`src/rtl/truth_table_pkg.sv`:
```
// Shared types and constants for the truth-table sweeper.
package truth_table_pkg;

  // Sweep controller states.
  typedef enum logic [1:0] {
    IDLE = 2'd0,
    RUN  = 2'd1,
    DONE = 2'd2
  } state_t;

  // Largest supported number of DUT inputs (64-entry truth table).
  localparam int MAX_N_IN = 6;

  // Width of the per-vector settle counter (SETTLE up to 15).
  localparam int CNT_W = 4;

endpackage

```
`src/rtl/settle_timer.sv`:
```
// Per-vector settle counter: counts up to SETTLE, then flags expiry.
module settle_timer
  import truth_table_pkg::*;
#(
  parameter int SETTLE = 2
) (
  input  logic clk,
  input  logic rst,
  input  logic i_clear,
  input  logic i_inc,
  output logic o_expire
);

  logic [CNT_W-1:0] r_cnt;

  // Counter: clear wins over increment so a new vector always starts at 0.
  always_ff @(posedge clk or posedge rst) begin
    if (rst) begin
      r_cnt <= '0;
    end else if (i_clear) begin
      r_cnt <= '0;
    end else if (i_inc) begin
      r_cnt <= r_cnt + CNT_W'(1);
    end
  end

  assign o_expire = (r_cnt == CNT_W'(SETTLE));

endmodule

```
`config.mk`:
```
export PLATFORM = ihp-sg13g2
export DESIGN_NAME = settle_timer
export DESIGN_NICKNAME = d
export VERILOG_FILES = /design/src/rtl/truth_table_pkg.sv /design/src/rtl/settle_timer.sv
export SDC_FILE = /design/constraint.sdc
export NUM_CORES = 1
export LEC_CHECK = 0
export BUFFER_PORTS_ARGS = -buffer_cell sg13g2_buf_2
export CAP_MARGIN = 25
export CORE_AREA = 18 18 81 84
export CTS_CLUSTER_DIAMETER = 30
export CTS_CLUSTER_SIZE = 4
export DETAILED_ROUTE_END_ITERATION = 8
export DIE_AREA = 0 0 99 102
export PLACE_DENSITY = 0.3
export SLEW_MARGIN = 20
export SYNTH_ARGS = -nofsm -noshare
export SYNTH_HDL_FRONTEND = slang
export SYNTH_SLANG_ARGS = --single-unit
```
`constraint.sdc`:
```
create_clock -name clk -period 1.8 [get_ports clk]
set_clock_uncertainty 0.1 [all_clocks]
set_input_delay 0.09 -clock clk [delete_from_list [all_inputs] [get_ports clk]]
set_output_delay 0.09 -clock clk [all_outputs]
set_load 0.02 [all_outputs]
```
==> Word-level counts from Yosys, hierarchy flattened <==
Index checks and enable logic that the tools add are counted.
{ "word_totals": {"word_cells": 6, "output_inout_bits": 1, "ff_bits": 4, "in_bits": 4} }
{ "classes": {"muxes": 2, "n_addsub": 1, "n_reduce_logical": 1, "eq_ne": 1} }
{ "op_table": {"columns": ["cell", "n"], "rows": [
  ["$mux 4", 2],
  ["$add 4x1->4 const B", 1],
  ["$eq 4x2->1 const B", 1],
  ["$reduce_bool 2->1", 1]
]} }

==> Longest topological paths before layout <==
{ "logic_depth": {"word_depth": 3, "ltp_mapped": 3, "mapped_depth_nobuf": 3} }

==> Worst setup path before layout <==
Ideal clock, no wire load.
{ "synth_path": {"path_kind": "reg2out", "start": "register r_cnt[1]", "end": "output port o_expire", "arrival_time_ns": 0.563, "required_time_ns": 1.610, "stages_incl_launch_ff": 3, "path_slack_ns": 1.047, "path_buffers": 0, "path_cell_list": "dfrbpq_1 -> inv_1 -> nor4_1"} }
{ "synth_via": {"elab_chain_len": 1} }
{ "synth_lines": {"columns": ["item", "line", "text"], "rows": [
  ["start: declaration", "settle_timer.sv:14", "logic [CNT_W-1:0] r_cnt;"],
  ["start signal: assignment", "settle_timer.sv:23", "r_cnt <= r_cnt + CNT_W'(1);"],
  ["$eq 4x2->1", "settle_timer.sv:27", "assign o_expire = (r_cnt == CNT_W'(SETTLE));"],
  ["end: declaration", "settle_timer.sv:11", "output logic o_expire"]
]} }
Every way passes these cells.

==> Final worst setup path <==
Same ends and word-level chain as after synthesis.

==> results.cfg <==
[status]
status = finished, final reports clean

[flow_run]
maxCapViolCount = 0

[timing]
fin_crit_sh_pct = 47.9
setup_viol_count_final = 0
hold_violations = 0
finalSetupTns_ns = 0
rsz0062_at_grt = false
period_minus_slack_ns = 0.862
drv_slew = 0
slew_headroom_pct = 95.0
worst_slew_pin_slew_ns = 0.126
fmax_mhz = 1160
fin_ws_ns = 0.938
drv_fanout = 0

[clock_network]
clk_pin_slew_ns = 0.03
cts_tree = built
clk_latency_ns = 0.14
cts_sinks = 4
cts_setup_buffers = 0
cts_resized = 0
h-tree-depth = 1
cts_root_buf = buf_2
cts_inserted_buffers = 3
cts_buffer_depth = 2

[route]
vias = 138
wirelength_um = 583
dr.pass1.iters = 2
post_drt_via_cell_ratio = 5.31
drt.antenna.violating_nets = 0
wl_per_cell_um = 22.4
drc_errors = 0
first_iter_violations = 7

[yosys]
syn_area_um2 = 332
ys_warn_count = 1
synth_area_per_cell_um2 = 18.4
synth.area.top_cells = dfrbpq_1, nor2_1, xnor2_1
ys_seq_area_share_pct = 59.0
ys_seq_elements = 4
ys_types = 9
synth_top_area_share_pct = 59.0
synth_top_cell_by_area = dfrbpq_1
syn_inst = 18
synth_nets = 22

[worst_hold_path]
whs_endpoint = r_cnt[0]$_DFFE_PP0P_
min-delay-start = i_inc
hold_depth = 3
timing.hold.worst.class = in2reg

[global_route]
grtUsageTotal_pct = 1.03
grt_pass1_wl_um = 907
antenna_found_initial = 0
gr-total-overflow = 0
grt_pass1_vias = 165
grt_max_degree = 6

[finish]
nFillCells = 311
final_nets = 32
final_layout_size_suffix_gt1_share_pct = 26.9
largest_registers = r_cnt: 4 flops
diodes = 0
utilization_pct = 10.3
area_growth_pct = 24.0
largest_register_ffs = 4
top_register = r_cnt

[worst_setup_path]
cp_top_family = flip-flops
timing.rr.start = r_cnt[0]$_DFFE_PP0P_
cp_max_fo = 3
crit_required_ns = 1.61
r2r-end = r_cnt[3]$_DFFE_PP0P_
timing_worst_setup_path_type = reg2out
r2r_setup_slack_ns = 1.05
cp_num_buf_inv = 2
endpoint_kind = primary output
slowest_stage = dfrbpq_1
worstRegToRegCells = 3
cpPeakStageDelay_ns = 0.19
critical_path.startpoint = r_cnt[1]$_DFFE_PP0P_
crit_chain = inv_1, nor4_1, buf_2
start_kind = flip-flop
critPathArrivalTime_ns = 0.67

[floorplan]
tap_cells = 0
core_area_mm2 = 0.00401
placementRows = 17
die_height_um = 102
die-area_mm2 = 0.0101
dieWidth_um = 99
io_pins = 5
initial_core_util_pct = 8.28

[power]
peakVddDrop_mv = 1.29
p_leak_nw = 224
powerDensity_mw_per_mm2 = 483

[place]
dp_slack_ns = 1.06
place_congestion = 0.468
portBuffers = 4
placed cells by master, fill, tap and decap left out:
cell type,netlist,routed
buf_2,0,7
xor2_1,2,2
nand3_1,1,1
nand2_1,1,1
inv_1,2,2
nor2_1,4,4
nand4_1,1,1
dlygate4sd3_1,0,1
nor4_1,1,1
dfrbpq_1,4,4
xnor2_1,2,2
final cells by class:
type | instances | area (um^2) | area share (%)
Clock buffer | 3 | 27.2 | 6.61
Timing Repair Buffer | 5 | 52.6 | 12.8
Multi-Input combinational cell | 12 | 125 | 30.4
Sequential cell | 4 | 196 | 47.6
Inverter | 2 | 10.9 | 2.64
Yosys cell counts:
cell type / instances
nor4_1: 1
xor2_1: 2
dfrbpq_1: 4
nand3_1: 1
xnor2_1: 2
nand4_1: 1
inv_1: 2
nand2_1: 1
nor2_1: 4
worst max path at each step:
stage	to	cells after the start
after global routing	o_expire	3
final	o_expire	3
after CTS	o_expire	3
after global placement	r_cnt[3]$_DFFE_PP0P_	3
after detailed placement	r_cnt[3]$_DFFE_PP0P_	3
after floorplan	o_expire	2
worst min-delay path, cell delays in order:
cell and delay, ns:
buf_2 0.08, xnor2_1 0.08, nor2_1 0.03
through the flow:
stage | power, mW | instances | instance area [um^2] | hold WS [ns]
floorplan | 0.137 | 18 | 332 | 0.0459
global placement | 0.143 | 22 | 368 | 0.142
detailed placement | 0.143 | 22 | 368 | 0.136
CTS | 0.201 | 26 | 412 | 0.0722
global route | 0.209 | 26 | 412 | 0.0810
finish | 0.199 | 26 | 412 | 0.0748
power by group:
group / total [mW] / switching (mW) / internal, mW
sequential: 0.129 / 0.00269 / 0.126
clock: 0.0556 / 0.0229 / 0.0325
combinational: 0.0146 / 0.00731 / 0.00728
layer usage:
metal	vias up	routed length, um	GRT usage [%]	part of all wire [%]
Metal1	77	-	-	-
Metal3	0	372	2.16	64
Metal5	-	0	0	0
Metal4	0	0	0	0
Metal2	61	211	1.93	36
timing repair:
action                                 in CTS  in global routing
hold buffers                                1                  0
endpoints found under the hold margin       4                  0
setup endpoints to repair                   0                  0
logic make-up (layout without fill, tap and decap cells):
logic type,count (synthesis),count (layout),share of synthesized area [%]
xor gates and xnor gates,4,4,17.5
buffers and inverters,2,10,3.28
DFF,4,4,59.0
and+or+nand+nor,8,8,20.2
Note: power is estimated with default switching activity, not from simulation.
